$ cat src/rtl/id_ex_operand_stage_pkg.sv
// Shared CPU datapath types for the ID/EX operand stage: word and register
// index types, ALU operation encoding and the latched ID/EX bundle.
package id_ex_operand_stage_pkg;

    localparam int WORD_WIDTH = 32;
    localparam int REG_WIDTH  = 5;

    typedef logic [WORD_WIDTH-1:0] word_t;
    typedef logic [REG_WIDTH-1:0]  regbits_t;

    typedef enum logic [3:0] {
        ALU_SLL  = 4'd0,
        ALU_SRL  = 4'd1,
        ALU_ADD  = 4'd2,
        ALU_SUB  = 4'd3,
        ALU_AND  = 4'd4,
        ALU_OR   = 4'd5,
        ALU_XOR  = 4'd6,
        ALU_NOR  = 4'd7,
        ALU_SLT  = 4'd8,
        ALU_SLTU = 4'd9
    } aluop_t;

    typedef struct packed {
        logic     valid;
        regbits_t rs;
        regbits_t rt;
        word_t    rdat1;
        word_t    rdat2;
        word_t    imm;
        logic     alusrc;
        aluop_t   aluop;
        regbits_t wsel;
        logic     regwr;
        logic     memrd;
        logic     memwr;
    } id_ex_t;

    // An all-zero bundle is a bubble: no side effects and aluop = ALU_SLL.
    localparam id_ex_t ID_EX_BUBBLE = '0;

endpackage

$ cat src/rtl/id_ex_operand_stage_if.sv
// ALU operand interface: the ID/EX stage drives operands and operation,
// the ALU consumes them.
interface id_ex_operand_stage_if;
    import id_ex_operand_stage_pkg::*;

    word_t  portA;
    word_t  portB;
    aluop_t aluop;

    modport master (output portA, output portB, output aluop);
    modport slave  (input  portA, input  portB, input  aluop);
endinterface

$ cat src/rtl/id_ex_operand_stage_forward_unit.sv
// Combinational RAW-hazard bypass for one source operand; EX/MEM has
// priority over MEM/WB and register $0 is never bypassed.
module id_ex_operand_stage_forward_unit
    import id_ex_operand_stage_pkg::*;
(
    input  regbits_t idx,
    input  word_t    rdat,
    input  logic     exmem_regwr,
    input  regbits_t exmem_wsel,
    input  word_t    exmem_res,
    input  logic     memwb_regwr,
    input  regbits_t memwb_wsel,
    input  word_t    memwb_res,
    output word_t    fwd
);

    // select the youngest in-flight producer of idx
    always_comb begin
        fwd = rdat;
        if (idx == 5'd0) begin
            fwd = rdat;
        end else if (exmem_regwr && (exmem_wsel == idx)) begin
            fwd = exmem_res;
        end else if (memwb_regwr && (memwb_wsel == idx)) begin
            fwd = memwb_res;
        end else begin
            fwd = rdat;
        end
    end

endmodule

$ cat src/rtl/id_ex_operand_stage.sv
// ID/EX pipeline register with operand forwarding and load-use bubble
// insertion, feeding the ALU operand interface.
module id_ex_operand_stage
    import id_ex_operand_stage_pkg::*;
#(
    parameter int WORD_W = 32,
    parameter int REG_W  = 5
) (
    input  logic              CLK,
    input  logic              nRST,
    input  logic              en,
    input  logic              flush,
    input  logic [REG_W-1:0]  id_rs,
    input  logic [REG_W-1:0]  id_rt,
    input  logic              id_uses_rt,
    input  logic [WORD_W-1:0] id_rdat1,
    input  logic [WORD_W-1:0] id_rdat2,
    input  logic [WORD_W-1:0] id_imm,
    input  logic              id_alusrc,
    input  aluop_t            id_aluop,
    input  logic [REG_W-1:0]  id_wsel,
    input  logic              id_regwr,
    input  logic              id_memrd,
    input  logic              id_memwr,
    input  logic              exmem_regwr,
    input  logic [REG_W-1:0]  exmem_wsel,
    input  logic [WORD_W-1:0] exmem_res,
    input  logic              memwb_regwr,
    input  logic [REG_W-1:0]  memwb_wsel,
    input  logic [WORD_W-1:0] memwb_res,
    id_ex_operand_stage_if.master alu,
    output logic [WORD_W-1:0] ex_stdata,
    output logic [REG_W-1:0]  ex_wsel,
    output logic              ex_regwr,
    output logic              ex_memrd,
    output logic              ex_memwr,
    output logic              ex_valid,
    output logic              hazard_stall
);

    id_ex_t id_ex_q;
    id_ex_t id_ex_d;
    logic   hazard_s;
    word_t  fwd_rs_s;
    word_t  fwd_rt_s;

    // load-use: a load in EX whose destination is read by the instruction in ID
    always_comb begin
        hazard_s = id_ex_q.valid && id_ex_q.memrd && (id_ex_q.wsel != 5'd0) &&
                   ((id_ex_q.wsel == id_rs) ||
                    (id_uses_rt && (id_ex_q.wsel == id_rt)));
    end

    // next-state: flush beats hold, hold beats hazard bubble
    always_comb begin
        id_ex_d = id_ex_q;
        if (flush) begin
            id_ex_d = ID_EX_BUBBLE;
        end else if (!en) begin
            id_ex_d = id_ex_q;
        end else if (hazard_s) begin
            id_ex_d = ID_EX_BUBBLE;
        end else begin
            id_ex_d.valid  = 1'b1;
            id_ex_d.rs     = id_rs;
            id_ex_d.rt     = id_rt;
            id_ex_d.rdat1  = id_rdat1;
            id_ex_d.rdat2  = id_rdat2;
            id_ex_d.imm    = id_imm;
            id_ex_d.alusrc = id_alusrc;
            id_ex_d.aluop  = id_aluop;
            id_ex_d.wsel   = id_wsel;
            id_ex_d.regwr  = id_regwr;
            id_ex_d.memrd  = id_memrd;
            id_ex_d.memwr  = id_memwr;
        end
    end

    // pipeline register
    always_ff @(posedge CLK or negedge nRST) begin
        if (!nRST) begin
            id_ex_q <= ID_EX_BUBBLE;
        end else begin
            id_ex_q <= id_ex_d;
        end
    end

    id_ex_operand_stage_forward_unit u_fwd_rs (
        .idx         (id_ex_q.rs),
        .rdat        (id_ex_q.rdat1),
        .exmem_regwr (exmem_regwr),
        .exmem_wsel  (exmem_wsel),
        .exmem_res   (exmem_res),
        .memwb_regwr (memwb_regwr),
        .memwb_wsel  (memwb_wsel),
        .memwb_res   (memwb_res),
        .fwd         (fwd_rs_s)
    );

    id_ex_operand_stage_forward_unit u_fwd_rt (
        .idx         (id_ex_q.rt),
        .rdat        (id_ex_q.rdat2),
        .exmem_regwr (exmem_regwr),
        .exmem_wsel  (exmem_wsel),
        .exmem_res   (exmem_res),
        .memwb_regwr (memwb_regwr),
        .memwb_wsel  (memwb_wsel),
        .memwb_res   (memwb_res),
        .fwd         (fwd_rt_s)
    );

    // stores always see forwarded rt, even when portB carries the immediate
    assign alu.portA    = fwd_rs_s;
    assign alu.portB    = id_ex_q.alusrc ? id_ex_q.imm : fwd_rt_s;
    assign alu.aluop    = id_ex_q.aluop;
    assign ex_stdata    = fwd_rt_s;
    assign ex_wsel      = id_ex_q.wsel;
    assign ex_regwr     = id_ex_q.regwr;
    assign ex_memrd     = id_ex_q.memrd;
    assign ex_memwr     = id_ex_q.memwr;
    assign ex_valid     = id_ex_q.valid;
    assign hazard_stall = hazard_s;

endmodule

$ cat src/flat_wrapper.sv
// flat-port wrapper written by rule: the top's interface ports become plain ports
module id_ex_operand_stage_flat import id_ex_operand_stage_pkg::*;
#(
    parameter int WORD_W = 32,
    parameter int REG_W  = 5
)
  (CLK, nRST, en, flush, id_rs, id_rt, id_uses_rt, id_rdat1, id_rdat2, id_imm, id_alusrc, id_aluop, id_wsel, id_regwr, id_memrd, id_memwr, exmem_regwr, exmem_wsel, exmem_res, memwb_regwr, memwb_wsel, memwb_res, ex_stdata, ex_wsel, ex_regwr, ex_memrd, ex_memwr, ex_valid, hazard_stall, alu_portA, alu_portB, alu_aluop);
  id_ex_operand_stage_if alu_i ();
  input  logic CLK;
  input  logic nRST;
  input  logic en;
  input  logic flush;
  input  logic [REG_W-1:0] id_rs;
  input  logic [REG_W-1:0] id_rt;
  input  logic id_uses_rt;
  input  logic [WORD_W-1:0] id_rdat1;
  input  logic [WORD_W-1:0] id_rdat2;
  input  logic [WORD_W-1:0] id_imm;
  input  logic id_alusrc;
  input  aluop_t id_aluop;
  input  logic [REG_W-1:0] id_wsel;
  input  logic id_regwr;
  input  logic id_memrd;
  input  logic id_memwr;
  input  logic exmem_regwr;
  input  logic [REG_W-1:0] exmem_wsel;
  input  logic [WORD_W-1:0] exmem_res;
  input  logic memwb_regwr;
  input  logic [REG_W-1:0] memwb_wsel;
  input  logic [WORD_W-1:0] memwb_res;
  output logic [WORD_W-1:0] ex_stdata;
  output logic [REG_W-1:0] ex_wsel;
  output logic ex_regwr;
  output logic ex_memrd;
  output logic ex_memwr;
  output logic ex_valid;
  output logic hazard_stall;
  output wire logic [$bits(alu_i.portA)-1:0] alu_portA;
  output wire logic [$bits(alu_i.portB)-1:0] alu_portB;
  output wire logic [$bits(alu_i.aluop)-1:0] alu_aluop;
  assign alu_portA = alu_i.portA;
  assign alu_portB = alu_i.portB;
  assign alu_aluop = alu_i.aluop;
  id_ex_operand_stage #(.WORD_W(WORD_W), .REG_W(REG_W)) u_core (.CLK(CLK), .nRST(nRST), .en(en), .flush(flush), .id_rs(id_rs), .id_rt(id_rt), .id_uses_rt(id_uses_rt), .id_rdat1(id_rdat1), .id_rdat2(id_rdat2), .id_imm(id_imm), .id_alusrc(id_alusrc), .id_aluop(id_aluop), .id_wsel(id_wsel), .id_regwr(id_regwr), .id_memrd(id_memrd), .id_memwr(id_memwr), .exmem_regwr(exmem_regwr), .exmem_wsel(exmem_wsel), .exmem_res(exmem_res), .memwb_regwr(memwb_regwr), .memwb_wsel(memwb_wsel), .memwb_res(memwb_res), .alu(alu_i), .ex_stdata(ex_stdata), .ex_wsel(ex_wsel), .ex_regwr(ex_regwr), .ex_memrd(ex_memrd), .ex_memwr(ex_memwr), .ex_valid(ex_valid), .hazard_stall(hazard_stall));
endmodule
$ cat config.mk
export PLATFORM = ihp-sg13g2
export DESIGN_NAME = id_ex_operand_stage_flat
export DESIGN_NICKNAME = d
export VERILOG_FILES = /design/src/rtl/id_ex_operand_stage_pkg.sv /design/src/rtl/id_ex_operand_stage_if.sv /design/src/rtl/id_ex_operand_stage_forward_unit.sv /design/src/rtl/id_ex_operand_stage.sv /design/src/flat_wrapper.sv
export SDC_FILE = /design/constraint.sdc
export NUM_CORES = 1
export LEC_CHECK = 0
export BUFFER_PORTS_ARGS = -buffer_cell sg13g2_buf_1
export CORE_UTILIZATION = 29
export CTS_BUF_LIST = sg13g2_buf_16
export DETAILED_ROUTE_END_ITERATION = 7
export GPL_ROUTABILITY_DRIVEN = 0
export PLACE_DENSITY_LB_ADDON = 0.3
export SYNTH_ARGS = -nofsm -noshare
export SYNTH_HDL_FRONTEND = slang
export SYNTH_SLANG_ARGS = --single-unit
$ cat constraint.sdc
create_clock -name CLK -period 1.1 [get_ports CLK]
set_input_delay 0.165 -clock CLK [delete_from_list [all_inputs] [get_ports CLK]]
set_output_delay 0.165 -clock CLK [all_outputs]
set_load 0.1 [all_outputs]
==> results.json, run 1 <==
{
  "startpoint": "u_core.id_ex_q[117]$_DFFE_PN0P_",
  "cts_buffers": 49,
  "grt_pass1_wl_um": 71500,
  "peakVddDrop_uv": 24800,
  "yosysSeqAreaShare": 0.407,
  "diodes": 0,
  "wl_metal4_um": 1210,
  "coreArea_um2": 48800,
  "synth.net_count": 1216,
  "ys_types": 30,
  "hold_class": "in2reg",
  "ff2ff_setup_slack_ns": -0.26,
  "crit_type": "reg2out",
  "worst_slew_pin_slew_ns": 0.270,
  "routed_wl_um": 49300,
  "status": "complete, but fails checks",
  "layout_common_cells": "buf_1, inv_1, o21ai_1",
  "drv_cap": 0,
  "drv_fanout": 1,
  "tap_cells": 0,
  "viasPerCell": 5.60,
  "crit_arrival_ns": 1.77,
  "grt_pass1_vias": 9528,
  "setup_slack_ns": -0.839,
  "avgSynthCellArea_um2": 14.2,
  "cts.htree.levels": 5,
  "multi_input_area_um2": 6460,
  "grt_max_degree": 17,
  "syn_to_final_growth_pct": 68.6,
  "routedWlPerCell_um": 31.0,
  "failed_checks": "fanout limit, setup timing",
  "dp.cells": 1486,
  "final_common_cell": "buf_1",
  "portBuffers": 309,
  "post-place-ws_ns": -0.673,
  "clk_pin_slew_worst_paths_ns": 0.02,
  "cts_tree": "done",
  "rsz0062_at_grt": "yes",
  "crit_required_ns": 0.94,
  "initial_core_util": 0.296,
  "cp-endpoint": "alu_portA[9]",
  "fin_cells": 1593,
  "slew_headroom": 0.892,
  "die_y_um": 258,
  "power_density_nw_per_um2": 777,
  "ys_warn_count": 1,
  "routed-via-count": 8924,
  "grt_usage": 0.0955,
  "leakage_uw": 1.78,
  "row_count": 58,
  "cts_root_buffer": "buf_16",
  "hold_buffers": 0,
  "ys_ff_latch": 120,
  "post-route-period-util": 1.76,
  "die-area_um2": 66700,
  "min_period_ns": 1.94,
  "rr_worst_depth": 9,
  "final-setup-viol-count": 216,
  "clkLatencyLatePin_ns": 0.29,
  "syn-instance-count": 1016,
  "netlist_area_um2": 14500,
  "io_pins": 310,
  "hold_viol": 0,
  "startpoint_type": "register",
  "clk_path_buf_depth": 3,
  "dr.pass1.iters": 4,
  "dp_hpwl_um": 40300,
  "drive_gt1_frac": 0.225,
  "critical_path.reg2reg.startpoint": "u_core.ex_wsel[3]$_DFFE_PN0P_",
  "fillers": 2828,
  "clock-sinks": 120,
  "metal2_length_um": 24600,
  "drcViolationCount": 0,
  "regArea_um2": 5900,
  "fin_skew_ns": 0.00748,
  "crit_fanout": 6,
  "drt_iter0_markers": 499,
  "fmax_ghz": 0.516,
  "nets": 1786,
  "antenna_found_initial": 0,
  "crit_path_end_kind": "output pin",
  "maxSlewViolCount": 0,
  "die_w_um": 258,
  "wl_metal3_um": 23500,
  "antenna_left": 0,
  "grt_overflow": 0,
  "r2r_end": "u_core.id_ex_q[90]$_DFFE_PN0P_"
}
repair_timing:
item                       CTS  global route
setup endpoints to repair  216           216
pin swaps                   84            52
resized for setup          102            57
setup buffers               25            34
per-layer routing:
metal / GRT usage / part of all wire / vias up
Metal1: - / - / 4585
Metal3: 0.164 / 0.48 / 214
Metal2: 0.222 / 0.50 / 4122
Metal5: 0 / 0.00073 / -
Metal4: 0.000777 / 0.024 / 3
critical path, cell delays in order (launching register included):
cell and delay, ns:
dfrbpq_2 0.19, buf_8 0.08, xor2_1 0.11, nor4_2 0.19, buf_2 0.13, nand2_2 0.08, buf_8 0.12, buf_8 0.09
buf_8 0.07, mux2_1 0.12, o21ai_1 0.16, buf_8 0.16
synth_stat cells, drive strengths merged:
cell    instances  area, µm²
buf            90       1180
xnor2           9        131
or4             2       29.0
nor3           34        316
nor4            4       65.3
nor2b          34        308
o21ai         186       1690
nand2b          2       18.1
inv           185       1010
a21oi           1       9.07
and3            2       25.4
nand4           1       10.9
mux2           64       1160
nor2           36        261
a22oi          34        369
nand2         121        882
a221oi         33        479
or2             1       9.07
and2            3       27.2
a21o            1       14.5
xor2           20        290
nand3          33        299
dfrbpq        120       5880
metrics by stage:
stage	power, µW	cell area [µm²]	utilization	hold WS, ns	TNS [ns]
floorplan	8260	14500	-	0.240	-73.86
global placement	9890	20200	0.414	0.274	-81.56
detailed placement	9920	20200	0.414	0.277	-81.98
CTS	18900	23700	0.486	0.00808	-90.90
global route	19500	24400	0.499	0.0149	-116.68
finish	18900	24400	0.499	0.0484	-91.54
flip-flops by register name, indices dropped and copies added, names as in the netlist:
signal            flops
u_core.alu.aluop      4
u_core.ex_memrd       1
u_core.ex_memwr       1
u_core.ex_regwr       1
u_core.ex_valid       1
u_core.ex_wsel        5
u_core.id_ex_q      107
power breakdown:
part           switching [µW]  internal, µW  total [µW]
logic                    2270          1680        3950
clock network            2210          6460        8670
registers                 111          6210        6320
total                    4590         14400       18900
worst min path at each step:
stage                                   startpoint                             end  cells past startpoint  slack [ns]
CTS                                   id_rdat2[21]  u_core.id_ex_q[66]$_DFFE_PN0P_                      3       0.008
floorplan                                       en     u_core.ex_valid$_DFFE_PN0P_                      1        0.24
global placement    u_core.id_ex_q[33]$_DFFE_PN0P_  u_core.id_ex_q[33]$_DFFE_PN0P_                      2        0.27
global route                          id_rdat2[21]  u_core.id_ex_q[66]$_DFFE_PN0P_                      3        0.01
detailed placement  u_core.id_ex_q[39]$_DFFE_PN0P_  u_core.id_ex_q[39]$_DFFE_PN0P_                      2        0.28
finish                                id_rdat2[26]  u_core.id_ex_q[71]$_DFFE_PN0P_                      3        0.05
cells by family (layout without fill, tap and decap cells):
| family | Yosys count | after routing | synth area share |
|---|---|---|---|
| and+or+nand+nor | 273 | 273 | 0.156 |
| buffers and inverters | 275 | 852 | 0.151 |
| AOI/OAI and AO/OA | 255 | 255 | 0.177 |
| DFF | 120 | 120 | 0.407 |
| muxes | 64 | 64 | 0.0803 |
| xor gates and xnor gates | 29 | 29 | 0.0291 |
layout make-up:
type                       instances  area share
clock inverter                     9     0.00201
clock buffer                      49      0.0912
multi-input combinational        621       0.265
inverter                         185      0.0413
sequential                       120       0.242
timing repair buffer             609       0.358
Power figures use the tool's default switching activity.
==> run 2: changes to the inputs <==
--- a/config.mk
+++ b/config.mk
@@ -6,6 +6,7 @@
 export NUM_CORES = 1
 export LEC_CHECK = 0
 export BUFFER_PORTS_ARGS = -buffer_cell sg13g2_buf_1
+export CORE_MARGIN = 20
 export CORE_UTILIZATION = 29
 export CTS_BUF_LIST = sg13g2_buf_16
 export DETAILED_ROUTE_END_ITERATION = 7
==> run 2 against run 1 <==
Against the previous run:
- the run still ends with fanout limit, setup timing unresolved
- via count shrank 1.0%
- die area grew 3.9%
- core utilization grew 0.64 points
- sequential cell count is the same
- sequential power is essentially flat
- clock skew shrank 0.0017 ns
==> results.json, run 2 (synthesis gave the netlist of run 1 again) <==
{
  "drv_fanout": 1,
  "min_path_cells": 3,
  "cts.htree.levels": 5,
  "rsz0062_at_grt": "yes",
  "layout_common_cells": "buf_1, inv_1, o21ai_1",
  "leakage_uw": 1.78,
  "p_int_uw": 14400,
  "finalPower_uw": 19000,
  "die_y_um": 263,
  "crit_required_ns": 0.94,
  "coreArea_um2": 48800,
  "final-setup-viol-count": 216,
  "clkPwrFrac": 0.456,
  "die-area_um2": 69300,
  "drive_gt1_frac": 0.245,
  "min_period_ns": 1.95,
  "grt_max_degree": 17,
  "drt_iter0_markers": 470,
  "cts_buffers": 49,
  "p_switching_uw": 4590,
  "clk_pin_slew_worst_paths_ns": 0.02,
  "worst_slew_pin_slew_ns": 0.243,
  "die_w_um": 263,
  "portBuffers": 309,
  "hold_class": "in2reg",
  "final_common_cell": "buf_1",
  "io_pins": 310,
  "dp_hpwl_um": 40400,
  "crit_type": "reg2out",
  "row_count": 58,
  "grt_pass1_vias": 9410,
  "rr_worst_depth": 9,
  "power_density_nw_per_um2": 769,
  "syn_to_final_growth_pct": 70.8,
  "hold_buffers": 0,
  "crit_path_end_kind": "output pin",
  "max_flop_register": "u_core.id_ex_q",
  "peakVddDrop_uv": 52700,
  "fin_cells": 1569,
  "clkLatencyLatePin_ns": 0.29,
  "dp.cells": 1476,
  "viasPerCell": 5.63,
  "largest_reg_flops": 107,
  "switching_share": 0.242,
  "startpoint_type": "register",
  "antenna_left": 0,
  "post-route-period-util": 1.77,
  "diodes": 0,
  "initial_core_util": 0.296,
  "final.setup.tns_ns": -91.70,
  "drcViolationCount": 0,
  "seqPwrFrac": 0.333,
  "tap_cells": 0,
  "clk_path_buf_depth": 3,
  "grt_overflow": 0,
  "crit_fanout": 8,
  "fin_skew_ns": 0.00577,
  "grt_usage": 0.0939,
  "p_comb_frac": 0.211,
  "routed_wl_um": 49900,
  "cts_root_buffer": "buf_16",
  "maxSlewViolCount": 0,
  "slew_headroom": 0.903,
  "failed_checks": "fanout limit, setup timing",
  "setup_slack_ns": -0.847,
  "antenna_found_initial": 1,
  "drv_cap": 0,
  "clock-sinks": 120,
  "hold_viol": 0,
  "routedWlPerCell_um": 31.8,
  "post-place-ws_ns": -0.651,
  "grt_pass1_wl_um": 72400,
  "fmax_ghz": 0.514,
  "dr.pass1.iters": 4,
  "cts_tree": "done",
  "routed-via-count": 8833,
  "crit_arrival_ns": 1.78,
  "nets": 1762,
  "status": "complete, but fails checks"
}
[run 2: changes by cell type in the layout (fill, tap and decap cells not counted), sizes merged]
| cell | before | now |
|---|---|---|
| buf | 658 | 634 |
[run 2: final timing paths]
| kind | from | endpoint | slack (ns) |
|---|---|---|---|
| max reg2reg | u_core.ex_wsel[1]$_DFFE_PN0P_ | u_core.id_ex_q[63]$_DFFE_PN0P_ | -0.21 |
| max in group asynchronous | nRST | u_core.id_ex_q[51]$_DFFE_PN0P_ | 0.53 |
| min | id_rdat1[26] | u_core.id_ex_q[103]$_DFFE_PN0P_ | 0.05 |
| min in group asynchronous | nRST | u_core.id_ex_q[100]$_DFFE_PN0P_ | 0.23 |
| min reg2reg | u_core.id_ex_q[102]$_DFFE_PN0P_ | u_core.id_ex_q[102]$_DFFE_PN0P_ | 0.28 |
| max | u_core.id_ex_q[112]$_DFFE_PN0P_ | alu_portB[22] | -0.85 |
[run 2: layout make-up]
| class | instances | area (µm²) |
|---|---|---|
| Clock buffer | 49 | 2220 |
| Clock inverter | 9 | 49.0 |
| Fill cell | 2789 | 24100 |
| Inverter | 185 | 1010 |
| Multi-Input combinational cell | 621 | 6640 |
| Sequential cell | 120 | 5910 |
| Timing Repair Buffer | 585 | 8860 |
[run 2: layer usage]
layer	wire length, µm	vias up	track usage
Metal1	-	4532	-
Metal4	1040	0	0.00100
Metal2	24900	4113	0.218
Metal3	24000	188	0.162
Metal5	0	-	0
[run 2: repair_timing]
action,4_1_cts,5_1_grt
gates resized for setup,151,66
setup endpoints to repair,217,217
setup buffers,26,17
pin swaps,96,61
[run 2: power by group through the flow]
stage	combinational [µW]	sequential (µW)	clock [µW]
2_1_floorplan	1910	6350	0
3_3_place_gp	3510	6350	0
3_5_place_dp	3520	6360	0
4_1_cts	3900	6320	8720
5_1_grt	4200	6340	8970
6_report	4010	6320	8660
[run 2: through the flow]
step | hold WS (ns) | instance area [µm²] | util
after floorplan | 0.240 | 14500 | -
after global placement | 0.272 | 20000 | 0.410
after detailed placement | 0.278 | 20100 | 0.411
after CTS | 0.00666 | 24100 | 0.494
after global routing | 0.0179 | 24700 | 0.506
final | 0.0470 | 24700 | 0.506
[run 2: worst max-delay path, stage by stage (launching register included)]
cell,delay (ns)
dfrbpq_2,0.19
buf_2,0.09
xnor2_1,0.10
nand4_1,0.14
buf_2,0.12
or2_1,0.11
a21o_2,0.15
buf_8,0.10
buf_8,0.09
a221oi_1,0.22
buf_8,0.18
==> run 3: changes to the inputs <==
--- a/config.mk
+++ b/config.mk
@@ -6,12 +6,14 @@
 export NUM_CORES = 1
 export LEC_CHECK = 0
 export BUFFER_PORTS_ARGS = -buffer_cell sg13g2_buf_1
+export CAP_MARGIN = 30
 export CORE_MARGIN = 20
 export CORE_UTILIZATION = 29
 export CTS_BUF_LIST = sg13g2_buf_16
 export DETAILED_ROUTE_END_ITERATION = 7
 export GPL_ROUTABILITY_DRIVEN = 0
 export PLACE_DENSITY_LB_ADDON = 0.3
+export SKIP_LAST_GASP = 1
 export SYNTH_ARGS = -nofsm -noshare
 export SYNTH_HDL_FRONTEND = slang
 export SYNTH_SLANG_ARGS = --single-unit
==> run 3 against run 2 <==
Against the previous run:
- the flow still finishes with violations (fanout limit, setup timing)
- routed wire length stayed put
- global-route usage hardly changed
- die area stayed put
- sequential power hardly changed
- first-iteration DRC count is 4.7% lower
- worst setup slack worse by 0.00099 ns
- count of clock-buffer cells in the layout stayed put
- power hardly changed
- clock power hardly changed
- fmax hardly changed
- register-to-register slack hardly changed
- critical path depth stayed put
- critical path type unchanged
- largest cell class unchanged
- highest routed layer unchanged
==> results.json, run 3 (synthesis gave the netlist of run 1 again) <==
{
  "rr_worst_depth": 9,
  "die-area_um2": 69300,
  "cts_tree": "done",
  "clock-sinks": 120,
  "die_y_um": 263,
  "diodes": 0,
  "clk_path_buf_depth": 3,
  "cts_buffers": 49,
  "die_w_um": 263,
  "setup_slack_ns": -0.848,
  "tap_cells": 0,
  "fin_area_um2": 24600,
  "dr.pass1.iters": 5,
  "crit_required_ns": 0.94,
  "clk_pin_slew_worst_paths_ns": 0.02,
  "critical_path.reg2reg.startpoint": "u_core.ex_wsel[1]$_DFFE_PN0P_",
  "worst_slew_pin_slew_ns": 0.247,
  "fin_skew_ns": 0.00512,
  "drt_iter0_markers": 448,
  "drv_cap": 0,
  "min_path_cells": 3,
  "postPlaceCellArea_um2": 20100,
  "grt_usage": 0.0938,
  "nets": 1764,
  "final-setup-viol-count": 216,
  "crit_arrival_ns": 1.78,
  "leakage_uw": 1.78,
  "rsz0062_at_grt": "yes",
  "dp_hpwl_um": 40400,
  "grt.busiest_layer": "Metal2",
  "startpoint_type": "register",
  "grt_use_metal4": 0.000878,
  "maxSlewViolCount": 0,
  "status": "complete, but fails checks",
  "portBuffers": 309,
  "grt_overflow": 0,
  "crit_fanout": 8,
  "peakVddDrop_uv": 52600,
  "drv_fanout": 1,
  "routed_wl_um": 49900,
  "antenna_found_initial": 1,
  "post-route-period-util": 1.77,
  "use_metal3": 0.162,
  "coreArea_um2": 48800,
  "crit_type": "reg2out",
  "power_density_nw_per_um2": 771,
  "final_common_cell": "buf_1",
  "holdWs_ns": 0.0477,
  "fin_cells": 1571,
  "layout_common_cells": "buf_1, inv_1, o21ai_1",
  "hold_buffers": 0,
  "min_to": "u_core.id_ex_q[34]$_DFFE_PN0P_",
  "syn_to_final_growth_pct": 70.4,
  "grt_max_degree": 17,
  "dp.cells": 1476,
  "grt_util_metal2": 0.218,
  "initial_core_util": 0.296,
  "fmax_ghz": 0.513,
  "max_flop_register": "u_core.id_ex_q",
  "grt_pass1_wl_um": 72400,
  "drcViolationCount": 0,
  "io_pins": 310,
  "clkLatencyLatePin_ns": 0.29,
  "ff2ff_setup_slack_ns": -0.21,
  "slew_headroom": 0.901,
  "routedWlPerCell_um": 31.8,
  "cts.htree.levels": 5,
  "failed_checks": "fanout limit, setup timing",
  "hold_class": "in2reg",
  "r2r_end": "u_core.id_ex_q[63]$_DFFE_PN0P_",
  "crit_path_end_kind": "output pin",
  "routed-via-count": 8806,
  "min-delay-start": "id_imm[21]",
  "min_period_ns": 1.95,
  "viasPerCell": 5.61,
  "final.setup.tns_ns": -91.94,
  "hold_viol": 0,
  "drive_gt1_frac": 0.243,
  "antenna_left": 0,
  "largest_reg_flops": 107,
  "row_count": 58,
  "grt_pass1_vias": 9410,
  "cts_root_buffer": "buf_16"
}
-- run 3: cell types whose count changed in the layout (fill, tap and decap cells not counted), sizes merged --
cell  previous run  this run
buf            634       636
-- run 3: worst max-delay path by stage --
stage	start	end	slack (ns)	cells after the start
after floorplan	u_core.id_ex_q[110]$_DFFE_PN0P_	alu_portB[23]	-0.97	8
after global placement	exmem_wsel[1]	alu_portB[20]	-0.63	9
after detailed placement	exmem_wsel[1]	alu_portB[20]	-0.65	9
after CTS	u_core.id_ex_q[113]$_DFFE_PN0P_	alu_portB[8]	-0.83	9
after global routing	u_core.id_ex_q[110]$_DFFE_PN0P_	alu_portB[11]	-0.95	10
final	u_core.id_ex_q[112]$_DFFE_PN0P_	alu_portB[8]	-0.85	10
-- run 3: worst max-delay path: stages (launching register included) --
cell      delay [ns]
dfrbpq_2        0.19
buf_2           0.09
xnor2_1         0.10
nand4_1         0.14
buf_2           0.12
or2_1           0.11
a21o_2          0.16
buf_8           0.11
buf_8           0.09
a221oi_1        0.22
buf_8           0.17
-- run 3: repair_timing --
item,in CTS,in global routing
gates resized for setup,146,61
endpoints found under the setup margin,217,217
pin swaps,92,57
setup buffers,26,18
-- run 3: routing by layer --
layer   wire, µm  up-vias
Metal1         -     4540
Metal4      1080        0
Metal2     24900     4093
Metal3     24000      173
Metal5         0        -
-- run 3: power by group --
part,internal (µW),total [µW],switching (µW)
Sequential,6210,6320,112
Combinational,1720,4000,2280
Clock,6460,8660,2190
Total,14400,19000,4580
-- run 3: stage by stage --
stage	utilization	total power (µW)	setup WS (ns)
2_1_floorplan	-	8260	-0.968
3_3_place_gp	0.410	9860	-0.631
3_5_place_dp	0.411	9880	-0.651
4_1_cts	0.493	18900	-0.833
5_1_grt	0.505	19500	-0.951
6_report	0.505	19000	-0.848
-- run 3: area by class of cell --
cell class / instances / area (µm²)
inverter: 185 / 1010
clock inverter: 9 / 49.0
sequential: 120 / 5910
multi-input combinational: 621 / 6640
clock buffer: 49 / 2220
fill: 2790 / 24200
timing repair buffer: 587 / 8810
